**src/rtl/msg_scheduler_pkg.sv**
```systemverilog
// Shared types for the message scheduler.
// State encoding, header layout and skid-buffer word format.
package msg_scheduler_pkg;

  typedef enum logic [2:0] {
    S_IDLE,
    S_START,
    S_LEN,
    S_HDR,
    S_DATA,
    S_DONE
  } state_t;

  localparam logic [3:0] HDR_MARK_DEF = 4'hA;

  localparam int HDR_MARK_LSB = 12;
  localparam int HDR_CH_LSB   = 8;
  localparam int HDR_LEN_LSB  = 0;

  typedef struct packed {
    logic        sop;
    logic        eop;
    logic [15:0] data;
  } skid_word_t;

  function automatic logic [15:0] make_hdr(
    input logic [3:0] mark,
    input logic [3:0] ch,
    input logic [7:0] len
  );
    logic [15:0] h;
    h = '0;
    h[HDR_MARK_LSB +: 4] = mark;
    h[HDR_CH_LSB +: 4]   = ch;
    h[HDR_LEN_LSB +: 8]  = len;
    return h;
  endfunction

endpackage

```
**src/rtl/msg_scheduler_skid_buf.sv**
```systemverilog
// Two-entry FIFO-ordered valid/ready buffer.
// Head drives the output; count feeds the read-credit check.
module msg_skid_buf
  import msg_scheduler_pkg::*;
(
  input  logic       SYS_CLK,
  input  logic       RST,
  input  logic       push,
  input  skid_word_t push_word,
  input  logic       out_ready,
  output skid_word_t out_word,
  output logic       out_valid,
  output logic [1:0] count
);

  skid_word_t slot0;
  skid_word_t slot1;
  logic       pop;

  assign out_valid = (count != 2'd0);
  assign pop       = out_valid & out_ready;
  assign out_word  = slot0;

  always_ff @(posedge SYS_CLK or posedge RST) begin
    if (RST) begin
      slot0 <= '0;
      slot1 <= '0;
      count <= 2'd0;
    end else begin
      unique case ({push, pop})
        2'b10: begin
          if (count == 2'd0) slot0 <= push_word;
          else               slot1 <= push_word;
          count <= count + 2'd1;
        end
        2'b01: begin
          slot0 <= slot1;
          count <= count - 2'd1;
        end
        2'b11: begin
          if (count == 2'd1) begin
            slot0 <= push_word;
          end else begin
            slot0 <= slot1;
            slot1 <= push_word;
          end
        end
        default: ;
      endcase
    end
  end

endmodule

```
**src/rtl/msg_scheduler.sv**
```systemverilog
// Round-robin message scheduler: header word then payload
// drained from the granted channel FIFO through a skid buffer.
module msg_scheduler
  import msg_scheduler_pkg::*;
#(
  parameter int         N_CH     = 2,
  parameter logic [3:0] HDR_MARK = HDR_MARK_DEF,
  parameter int         CH_W     = (N_CH > 1) ? $clog2(N_CH) : 1
) (
  input  logic                 SYS_CLK,
  input  logic                 RST,
  input  logic [N_CH-1:0]      GOT_FULL_MSG,
  input  logic [8*N_CH-1:0]    MSG_LEN,
  input  logic [16*N_CH-1:0]   FIFO_Q,
  output logic [N_CH-1:0]      MSG_START,
  output logic [N_CH-1:0]      RD_REQ,
  output logic [15:0]          OUT_DATA,
  output logic                 OUT_VALID,
  input  logic                 OUT_READY,
  output logic                 OUT_SOP,
  output logic                 OUT_EOP,
  output logic                 BUSY,
  output logic [CH_W-1:0]      CUR_CH
);

  state_t          state;
  state_t          state_nx;
  logic [CH_W-1:0] ptr;
  logic [CH_W-1:0] cur_ch;
  logic [7:0]      len;
  logic [7:0]      rem;
  logic            rd_fly;
  logic            rd_fly_eop;
  logic            rd;
  logic            last_rd;
  logic            hdr_push;
  logic            push;
  logic            pop;
  skid_word_t      push_word;
  skid_word_t      head;
  logic [1:0]      sb_cnt;
  logic [2:0]      in_use;
  logic [N_CH-1:0] ch_hot;
  logic [7:0]      len_sel;
  logic [15:0]     q_sel;

  function automatic logic [CH_W-1:0] rr_pick(
    input logic [N_CH-1:0] req,
    input logic [CH_W-1:0] p
  );
    logic [CH_W-1:0] pick;
    int              idx;
    pick = p;
    // Walk offsets far-to-near so the nearest hit wins.
    for (int k = N_CH; k >= 1; k--) begin
      idx = (int'(p) + k) % N_CH;
      if (req[idx]) pick = CH_W'(idx);
    end
    return pick;
  endfunction

  assign ch_hot  = N_CH'(1) << cur_ch;
  assign len_sel = MSG_LEN[8*cur_ch +: 8];
  assign q_sel   = FIFO_Q[16*cur_ch +: 16];

  assign hdr_push = (state == S_HDR);
  assign push     = hdr_push | rd_fly;
  assign pop      = OUT_VALID & OUT_READY;

  always_comb begin
    push_word = '0;
    if (hdr_push) begin
      push_word.sop  = 1'b1;
      push_word.eop  = (len == 8'd0);
      push_word.data = make_hdr(HDR_MARK, 4'(cur_ch), len);
    end else begin
      push_word.eop  = rd_fly_eop;
      push_word.data = q_sel;
    end
  end

  // Occupancy after this cycle's push/pop; a new read needs a free slot.
  assign in_use = 3'(sb_cnt) + 3'(push) - 3'(pop);

  msg_skid_buf u_skid (
    .SYS_CLK   (SYS_CLK),
    .RST       (RST),
    .push      (push),
    .push_word (push_word),
    .out_ready (OUT_READY),
    .out_word  (head),
    .out_valid (OUT_VALID),
    .count     (sb_cnt)
  );

  assign OUT_DATA = head.data;
  assign OUT_SOP  = head.sop & OUT_VALID;
  assign OUT_EOP  = head.eop & OUT_VALID;
  assign CUR_CH   = cur_ch;

  always_ff @(posedge SYS_CLK or posedge RST) begin
    if (RST) state <= S_IDLE;
    else     state <= state_nx;
  end

  always_comb begin
    state_nx = state;
    unique case (state)
      S_IDLE:  if (|GOT_FULL_MSG) state_nx = S_START;
      S_START: state_nx = S_LEN;
      S_LEN:   state_nx = S_HDR;
      S_HDR: begin
        if (len == 8'd0 || last_rd) state_nx = S_DONE;
        else                        state_nx = S_DATA;
      end
      S_DATA:  if (last_rd) state_nx = S_DONE;
      S_DONE:  if (in_use == 3'd0) state_nx = S_IDLE;
      default: state_nx = S_IDLE;
    endcase
  end

  always_comb begin
    MSG_START = '0;
    RD_REQ    = '0;
    rd        = 1'b0;
    BUSY      = (state != S_IDLE);
    unique case (state)
      S_START: MSG_START = ch_hot;
      S_HDR, S_DATA: begin
        rd     = (rem != 8'd0) && (in_use < 3'd2);
        RD_REQ = rd ? ch_hot : '0;
      end
      default: ;
    endcase
  end

  assign last_rd = rd && (rem == 8'd1);

  always_ff @(posedge SYS_CLK or posedge RST) begin
    if (RST) begin
      ptr        <= CH_W'(N_CH - 1);
      cur_ch     <= '0;
      len        <= '0;
      rem        <= '0;
      rd_fly     <= 1'b0;
      rd_fly_eop <= 1'b0;
    end else begin
      rd_fly     <= rd;
      rd_fly_eop <= last_rd;
      if (state == S_IDLE && |GOT_FULL_MSG)
        cur_ch <= rr_pick(GOT_FULL_MSG, ptr);
      if (state == S_LEN) begin
        len <= len_sel;
        rem <= len_sel;
      end else if (rd) begin
        rem <= rem - 8'd1;
      end
      if (state == S_DONE && state_nx == S_IDLE)
        ptr <= cur_ch;
    end
  end

endmodule

```
**config.mk**
```make
export PLATFORM = asap7
export DESIGN_NAME = msg_scheduler
export DESIGN_NICKNAME = d
export VERILOG_FILES = /design/src/rtl/msg_scheduler_pkg.sv /design/src/rtl/msg_scheduler_skid_buf.sv /design/src/rtl/msg_scheduler.sv
export SDC_FILE = /design/constraint.sdc
export NUM_CORES = 1
export LEC_CHECK = 0
export ABC_AREA = 1
export BUFFER_PORTS_ARGS = -buffer_cell BUFx4_ASAP7_75t_R
export CORE_ASPECT_RATIO = 1.1
export CORE_MARGIN = 1
export CORE_UTILIZATION = 30
export CORNER = TC
export CTS_CLUSTER_SIZE = 28
export DETAILED_ROUTE_END_ITERATION = 12
export GPL_TIMING_DRIVEN = 0
export PLACE_DENSITY = 0.53
export SLEW_MARGIN = 20
export SYNTH_ARGS = -nofsm -noshare
export SYNTH_HDL_FRONTEND = slang
export SYNTH_SLANG_ARGS = --single-unit
```
**constraint.sdc**
```tcl
# times in ps, capacitances in fF
create_clock -name SYS_CLK -period 420 [get_ports SYS_CLK]
set_clock_uncertainty 10 [all_clocks]
set_input_delay 105 -clock SYS_CLK [delete_from_list [all_inputs] [get_ports SYS_CLK]]
set_output_delay 105 -clock SYS_CLK [all_outputs]
set_load 2 [all_outputs]
```
==> flow_summary.ini, run 1 <==
[routing]
wl_m3_um = 655
route.detailed.drc = 0
via_count = 4215
drt_first_pass_iters = 4
drt_iter0_drc = 53
wl_m4_um = 85
wirelength_mm = 1.33
antenna_left = 0
wl_m2_um = 532
wire_per_inst_um = 1.83
vias_per_cell = 5.79

[critical_path]
required_ps = 305
slowest_stage = DFFASRHQNx1
r2r_slack_ps = 115
ff2ff_path_depth = 7
max_stage_delay_ps = 74
reg2reg_from = u_skid.count[1]$_DFFE_PP0P_
setup.worst_path.start = u_skid.count[1]$_DFFE_PP0P_
cp_cell_sequence = INVx1 > NOR2x1 > AOI21x1 > NOR2x2 > AND3x1 > BUFx4
crit_type = flop to output pin
reg2reg_to = u_skid.slot1[14]$_DFFE_PP0P_
critPathCaptureType = output pin
crit_arrival_ps = 293
crit_end = RD_REQ[0]
start_kind = flop
crit_fanout = 4

[power_and_ir_drop]
cellLeakagePower_nw = 53.5
p_sw_share_pct = 43.2
combPwrFrac_pct = 64.0
power_density_nw_per_um2 = 16800
clockPowerShare_pct = 8.2
vdd_drop_max_v = 0.00298
finalPower_w = 0.00126
power.internal_w = 0.000718
p_switching_w = 0.000546
power_frac_seq_pct = 27.8

[yosys]
synth_area_per_cell_um2 = 0.128
ys_seq_elements = 61
syn_area_um2 = 58.6
async_flop_share_pct = 100
yosysSeqAreaShare_pct = 39.5
synth_top_flop_cell = DFFASRHQNx1
syn_inst = 459
yosysUniqueCellTypes = 29
yosys_warnings = 1

[timing]
period_minus_slack_ps = 408
worst_slew_pin_slew_ps = 93.6
slew_headroom_pct = 70.7
slew_violations = 0
fmax_mhz = 2450
fin_crit_sh_pct = 97.1
setup_viol = 0
hold_violations = 0

[die]
core_area_um2 = 190
ios = 78
die_w_um = 15.3
die_h_um = 16.7
dieArea_um2 = 255
start_util_pct = 30.8
num_rows = 53

[cts]
htreeDepth = 3
clk_transition_reported_paths_ps = 19
clk_latency_ps = 61
cts_root_buf = BUFx4
cts_tree = built
clock_path_buffers = 2
cts_hold_buf = 0
cts-buffers-inserted = 9
clkSinkCount = 61

[global_route]
grt-ovfl-total = 0
grt_pass1_wl_mm = 2.06
grt.total_usage_pct = 6.60
grt_max_degree = 27
first_global_vias = 4086

[place]
gp_congestion = 0.527
place.port_buffers = 77
place.detailed.hpwl_mm = 1.06

[final_layout]
area_growth_pct = 28.4
drive_gt1_share_pct = 35.5
diodes = 0
final_core_util_pct = 39.6
final_nets = 675

[run]
maxCapViolCount = 0

[run_status]
run_status = finished, final reports clean

[hold_path]
hold_path_class = flop to flop
==> repair_timing <==
item / CTS / global route
endpoints found under the hold margin: 0 / 0
setup buffers: 5 / 8
pin swaps: 1 / 2
cloned: 0 / 0
setup endpoints to repair: 2 / 3
gates resized for setup: 2 / 2
==> cell usage after synthesis (all sizes together), types with 2 or more instances <==
library cell	instances	area, um^2
AOI21	33	3.85
OA21	11	1.12
NOR3	4	0.773
AND4	2	0.204
NAND2	62	5.60
NOR2	49	4.40
AND3	5	0.437
OR3	6	0.525
DFFASRHQN	61	23.1
AO21	52	4.55
AO32	2	0.233
XOR2	3	0.481
AND2	47	4.11
BUF	38	3.13
OR2	6	0.525
INV	50	2.25
OAI21	23	2.68
==> sequential cells by signal (all words and copies together) (netlist names) <==
register	flops
CUR_CH	1
u_skid.slot1	18
state	3
u_skid.out_word	18
ptr	1
rd_fly	1
rem	8
len	8
rd_fly_eop	1
u_skid.count	2
==> critical path, delay by kind of cell, from the launching register on <==
family,cells,cell delay [ps]
and+or+nand+nor,3,69
AOI/OAI and AO/OA,1,32
DFF,1,74
buffers and inverters,2,55
==> power groups by stage <==
stage / sequential [W] / combinational (W) / clock [W]
finish: 0.000351 / 0.000809 / 0.000104
global route: 0.000357 / 0.000853 / 0.000112
CTS: 0.000352 / 0.000802 / 0.000106
detailed placement: 0.000359 / 0.000787 / 0
global placement: 0.000359 / 0.000781 / 0
floorplan: 0.000351 / 0.000639 / 0
==> metal layers <==
| metal | up-vias | part of all wire (%) | global-route usage, % |
|---|---|---|---|
| M1 | 1702 | - | - |
| M2 | 2292 | 40 | 14.7 |
| M3 | 168 | 49 | 13.1 |
| M4 | 53 | 6.4 | 1.89 |
| M5 | 0 | 4.2 | 2.60 |
| M6 | 0 | 0 | 0 |
| M7 | - | 0 | 0 |
==> cell families (layout without fill, tap and decap cells) <==
kind of cell,count (synthesis),after routing,synth area share [%]
simple gates,184,184,29.0
buf+inv,88,191,9.19
flops,61,61,39.5
xor+xnor,3,3,0.822
other cells,1,61,0.0747
compound gates,122,122,21.5
==> worst min path at each step <==
| stage | start | end | cells past startpoint |
|---|---|---|---|
| floorplan | len[4]$_DFFE_PP0P_ | len[4]$_DFFE_PP0P_ | 1 |
| global placement | len[4]$_DFFE_PP0P_ | len[4]$_DFFE_PP0P_ | 1 |
| detailed placement | len[4]$_DFFE_PP0P_ | len[4]$_DFFE_PP0P_ | 1 |
| CTS | RST | u_skid.out_word[16]$_DFFE_PP0P_ | 2 |
| global route | RST | u_skid.out_word[16]$_DFFE_PP0P_ | 2 |
| finish | len[4]$_DFFE_PP0P_ | len[4]$_DFFE_PP0P_ | 1 |
==> cells in the final DEF (no fill, tap or decap), types with 11 or more instances in the layout <==
| cell | count |
|---|---|
| AND2x2 | 47 |
| AO21x1 | 52 |
| AOI21x1 | 33 |
| BUFx2 | 29 |
| BUFx3 | 17 |
| BUFx4 | 86 |
| DFFASRHQNx1 | 61 |
| INVx1 | 45 |
| NAND2x1 | 58 |
| NOR2x1 | 46 |
| OA21x2 | 11 |
| OAI21x1 | 23 |
| TIEHIx1 | 61 |
==> metrics by stage <==
stage	hold WS (ps)	instances	setup slack (ps)	cell area (um^2)	setup TNS [ps]
2_1_floorplan	47.0	519	71.2	61.2	0
3_3_place_gp	49.1	702	-29.3	72.1	-29.3
3_5_place_dp	49.4	704	25.0	72.8	0
4_1_cts	48.2	720	3.12	74.4	0
5_1_grt	45.7	728	-0.439	75.2	-0.439
6_report	49.1	728	12.2	75.2	0
==> final cells by class <==
cell class	count	area, um^2
Multi-Input combinational cell	309	30.1
Clock buffer	11	1.17
Timing Repair Buffer	92	9.58
Tap cell	106	3.09
Inverter	50	2.27
Fill cell	999	115
Tie cell	61	2.67
Sequential cell	61	23.1
Buffer	38	3.18
Power figures use the tool's default switching activity.
==> run 2, diff against run 1 <==
ABC_AREA = 0   (was 1)
CELL_PAD_IN_SITES_DETAIL_PLACEMENT = 2   (was unset)
CELL_PAD_IN_SITES_GLOBAL_PLACEMENT = 2   (was unset)
PLACE_DENSITY = 0.72   (was 0.53)
SLEW_MARGIN = unset   (was 20)
==> flow_summary.ini, run 2 <==
[run_status]
run_status = finished, final reports clean

[power_and_ir_drop]
finalPower_w = 0.00127
power_density_nw_per_um2 = 17100
cellLeakagePower_nw = 54.6
vdd_drop_max_v = 0.00271

[timing]
rsz0062_at_grt = no
slew_headroom_pct = 72.7
fin_crit_sh_pct = 97.1
fmax_mhz = 2450
setup_viol = 0
period_minus_slack_ps = 408
hold_violations = 0
slew_violations = 0
worst_slew_pin_slew_ps = 87.5

[critical_path]
cp_cell_sequence = BUFx3 > AND3x4 > OA221x2 > AND3x1 > BUFx4
crit_family = flip-flops
critPathCaptureType = output pin
crit_type = flop to output pin
crit_arrival_ps = 293
crit_fanout = 5
slowest_stage = DFFASRHQNx1
required_ps = 305
max_stage_delay_ps = 82
crit_buf_inv = 2
start_kind = flop

[cts]
clkSinkCount = 61
clk_latency_ps = 62
cts_tree = built
clock_path_buffers = 2
cts-buffers-inserted = 9
clk_transition_reported_paths_ps = 21
cts_root_buf = BUFx4
htreeDepth = 3

[routing]
drt_iter0_drc = 126
wl_m4_um = 76
route.detailed.drc = 0
antenna_left = 0
drt_first_pass_iters = 4
wl_m3_um = 797
vias_per_cell = 6.24
via_count = 4359
wirelength_mm = 1.52
wire_per_inst_um = 2.18
wl_m2_um = 577

[yosys]
syn_inst = 430
ys_top_cells_by_count = 61 x DFFASRHQNx1, 54 x INVx1, 41 x AND2x2
synth_area_per_cell_um2 = 0.132
synth_top_area_share_pct = 40.7
synth_top_area_cell = DFFASRHQNx1
yosysSeqAreaShare_pct = 40.7
synth_top_flop_cell = DFFASRHQNx1
yosysUniqueCellTypes = 31
synth.area.top_cells = DFFASRHQNx1 41%, OA21x2 6.6%, AND2x2 6.3%
ys_seq_elements = 61
yosys_warnings = 1
yosysMostFrequentCell = DFFASRHQNx1
syn_area_um2 = 56.8
async_flop_share_pct = 100

[global_route]
grt_pass1_wl_mm = 2.39
first_global_vias = 4559
grt-ovfl-total = 0
grt.total_usage_pct = 7.83
grt_max_degree = 30

[die]
num_rows = 53
start_util_pct = 30.4
die_h_um = 16.4
die_w_um = 15.1
ios = 78
dieArea_um2 = 249
core_area_um2 = 187

[place]
place.port_buffers = 77
place.detailed.hpwl_mm = 1.21
place_area_um2 = 71.1
gp_congestion = 0.543

[final_layout]
area_growth_pct = 29.9
final_nets = 641
mostFrequentLayoutCell = BUFx4
mostFrequentLayoutCells = 85 x BUFx4, 61 x DFFASRHQNx1, 61 x TIEHIx1
drive_gt1_share_pct = 43.8
diodes = 0
fin_area_um2 = 73.8

[hold_path]
hold_path_class = input pin to async pin

[run]
maxCapViolCount = 0
-- run 2: cell types whose count changed after synthesis, sizes merged, moves of 15 or more --
cell / change
AND3: +15
AO21: -18
NAND2: -41
NOR2: -41
OA21: +26
OAI21: -19
-- run 2: timing repair --
| item | in CTS | in global routing |
|---|---|---|
| setup buffers | 8 | 3 |
| gates resized for setup | 8 | 2 |
| setup endpoints to repair | 3 | 2 |
| pin swaps | 4 | 1 |
| hold buffers | 0 | 0 |
-- run 2: per-stage QoR --
stage          hold slack, ps  TNS, ps  setup slack (ps)  std cells  utilization (%)
2_1_floorplan            44.9        0              49.5        490                -
3_3_place_gp             46.5    -59.9             -31.1        673             37.7
3_5_place_dp             48.2    -30.3             -15.9        675             38.0
4_1_cts                  40.2        0             0.293        697             39.4
5_1_grt                  37.9        0            0.0788        698             39.5
6_report                 42.3        0              12.3        698             39.5
-- run 2: report_power, final --
part	switching, W	leakage, nW	internal, W	total [W]
combinational	0.000371	41.7	0.000404	0.000775
sequential	0.0000611	10.8	0.000297	0.000358
clock	0.0000591	2.13	0.0000730	0.000132
-- run 2: cells by family (layout without fill, tap and decap cells) --
group / count (synthesis) / in the layout / synth area share (%)
xor gates and xnor gates: 1 / 1 / 0.282
other: 1 / 61 / 0.0769
AOI/OAI and AO/OA: 136 / 136 / 27.3
buffers and inverters: 99 / 201 / 10.4
and+or+nand+nor: 132 / 132 / 21.2
DFF: 61 / 61 / 40.7
-- run 2: cell type report --
class	count	area, um^2
inverter	54	2.41
clock buffer	15	1.72
buffer	42	3.37
multi-input combinational	269	28.0
tie	61	2.67
sequential	61	23.1
fill	1181	113
timing repair buffer	90	9.48
tap	106	3.09
-- run 2: layer usage --
metal / share of wire [%] / track usage (%) / up-vias
M1: - / - / 1707
M2: 38 / 15.9 / 2420
M3: 52 / 17.2 / 175
M4: 5.0 / 1.85 / 57
M5: 4.6 / 3.04 / 0
M6: 0 / 0 / 0
M7: 0 / 0 / -
-- run 2: worst register-to-register path, stage by stage, from the launching register on --
cell	delay [ps]
DFFASRHQNx1	82
BUFx3	32
BUFx3	20
OR3x1	48
BUFx2	47
OA21x2	38
AO21x1	22
OA21x2	23
-- run 2: final timing paths --
kind                                                   start                        endpoint  slack [ps]  depth (start not counted)
worst min register to register  u_skid.slot1[11]$_DFFE_PP0P_    u_skid.slot1[11]$_DFFE_PP0P_          47                          1
worst min-delay path                                     RST              rem[6]$_DFFE_PP0P_          42                          2
min in group SYS_CLK            u_skid.slot1[11]$_DFFE_PP0P_    u_skid.slot1[11]$_DFFE_PP0P_          47                          1
worst max register to register            state[1]$_DFF_PP0_  u_skid.out_word[6]$_DFFE_PP0P_          91                          7
worst max-delay path                      state[1]$_DFF_PP0_                       RD_REQ[1]          12                          5
max in group asynchronous                                RST                 ptr$_DFFE_PP1P_         282                          3
==> run 3, diff against run 2 <==
CORE_MARGIN = unset   (was 1)
CORE_UTILIZATION = 35   (was 30)
PLACE_DENSITY = 0.81   (was 0.72)
==> flow_summary.ini, run 3 (synthesis results as in run 2) <==
[final_layout]
area_growth_pct = 29.0
final_nets = 640
mostFrequentLayoutCells = 86 x BUFx4, 61 x DFFASRHQNx1, 61 x TIEHIx1
drive_gt1_share_pct = 43.9
mostFrequentLayoutCell = BUFx4
final_core_util_pct = 45.8
diodes = 0

[cts]
clk_latency_ps = 63
clk_transition_reported_paths_ps = 22
clkSinkCount = 61
cts-buffers-inserted = 9
cts_hold_buf = 0
cts_root_buf = BUFx4
cts_tree = built
htreeDepth = 3
clock_path_buffers = 2

[hold_path]
min_delay_path_depth = 1
min_to = u_skid.slot1[14]$_DFFE_PP0P_
min_from = u_skid.slot1[14]$_DFFE_PP0P_
hold_path_class = flop to flop

[power_and_ir_drop]
power_frac_seq_pct = 28.5
vdd_drop_max_v = 0.00304
combPwrFrac_pct = 61.2
clockPowerShare_pct = 10.3
p_sw_share_pct = 39.3
power.internal_w = 0.000760
p_switching_w = 0.000491
power_density_nw_per_um2 = 17100
cellLeakagePower_nw = 54.1

[critical_path]
reg2reg_to = u_skid.out_word[2]$_DFFE_PP0P_
start_kind = flop
ff2ff_path_depth = 8
crit_type = flop to output pin
crit_fanout = 8
critPathCaptureType = output pin
required_ps = 305
r2r_slack_ps = 110
crit_arrival_ps = 291
reg2reg_from = rd_fly$_DFF_PP0_

[timing]
fin_crit_sh_pct = 96.6
hold_violations = 0
slew_headroom_pct = 71.2
period_minus_slack_ps = 406
slew_violations = 0
rsz0062_at_grt = no
worst_slew_pin_slew_ps = 92.2
setup_viol = 0
fmax_mhz = 2470
tns_ps = 0

[place]
gp_congestion = 0.535
place.detailed.hpwl_mm = 1.15
place.port_buffers = 77

[run]
maxCapViolCount = 0

[die]
ios = 78
dieArea_um2 = 217
die_w_um = 14.2
start_util_pct = 35.5
die_h_um = 15.4
core_area_um2 = 160
num_rows = 49

[routing]
via_count = 4369
vias_per_cell = 6.33
route.detailed.drc = 0
wire_per_inst_um = 2.07
antenna_left = 0
drt_iter0_drc = 73
drt_first_pass_iters = 4
wirelength_mm = 1.43

[global_route]
grt_pass1_wl_mm = 2.29
grt.total_usage_pct = 8.54
first_global_vias = 4547
grt-ovfl-total = 0
grt_max_degree = 28

[run_status]
run_status = finished, final reports clean
==> run 3: cell count changes in the layout (fill, tap and decap cells not counted) <==
cell,previous run,this run
INVx3,0,4
NAND2x2,0,1
AND3x2,1,2
AND3x4,2,1
BUFx4f,1,0
BUFx2,36,33
BUFx4,85,86
BUFx3,17,16
BUFx12,0,1
BUFx10,2,1
BUFx16f,2,1
NAND2x1,21,20
INVx5,0,1
==> run 3: timing repair <==
action                                  CTS  global route
gates resized for setup                   7             2
setup buffers                             9             1
gates cloned                              0             0
endpoints found under the setup margin    3             2
pin swaps                                 4             1
==> run 3: how the worst max path moves through the flow <==
stage / from / end / slack [ps] / depth (start not counted)
after CTS: state[1]$_DFF_PP0_ / RD_REQ[0] / 0.07 / 7
final: state[2]$_DFF_PP0_ / RD_REQ[0] / 14 / 6
after global placement: RST / ptr$_DFFE_PP1P_ / -24 / 2
after global routing: state[1]$_DFF_PP0_ / RD_REQ[1] / 2 / 6
after floorplan: OUT_READY / RD_REQ[0] / 50 / 5
after detailed placement: OUT_READY / RD_REQ[0] / -17 / 7
==> run 3: per-stage QoR <==
step           setup WS, ps  cell area (um^2)  hold slack [ps]  cells  power, W
4_1_cts              0.0671              73.4             46.9    691   0.00126
6_report               14.4              73.3             46.9    690   0.00125
3_3_place_gp          -24.0              70.2             46.7    665   0.00110
2_1_floorplan          49.5              59.5             44.9    490  0.000952
3_5_place_dp          -16.9              70.8             47.6    667   0.00111
5_1_grt                2.43              73.3             49.1    690   0.00131
==> run 3: power groups by stage <==
stage	combinational (W)	sequential, W	clock [W]
final	0.000766	0.000356	0.000129
after global placement	0.000739	0.000362	0
after floorplan	0.000597	0.000355	0
after CTS	0.000776	0.000357	0.000131
after global routing	0.000810	0.000363	0.000137
after detailed placement	0.000750	0.000364	0
==> run 3: worst max-delay path, stage by stage (launching register included) <==
cell	delay [ps]
DFFASRHQNx1	58
BUFx3	29
INVx1	19
AND3x2	34
OA221x2	32
AND3x1	27
BUFx4	26
==> run 3: final cells by class <==
class | instances | area (um^2)
clock buffer | 11 | 1.30
timing repair buffer | 89 | 9.29
inverter | 54 | 2.41
fill | 1063 | 86.7
buffer | 42 | 3.37
tie | 61 | 2.67
multi-input combinational | 269 | 27.9
sequential | 61 | 23.1
clock inverter | 5 | 0.394
tap | 98 | 2.86
==> run 3: metal layers <==
layer / GRT usage (%) / wire length [um]
M2: 17.1 / 525
M3: 19.0 / 761
M4: 2.82 / 97
M5: 2.38 / 44
M6: 0 / 0
M7: 0 / 0
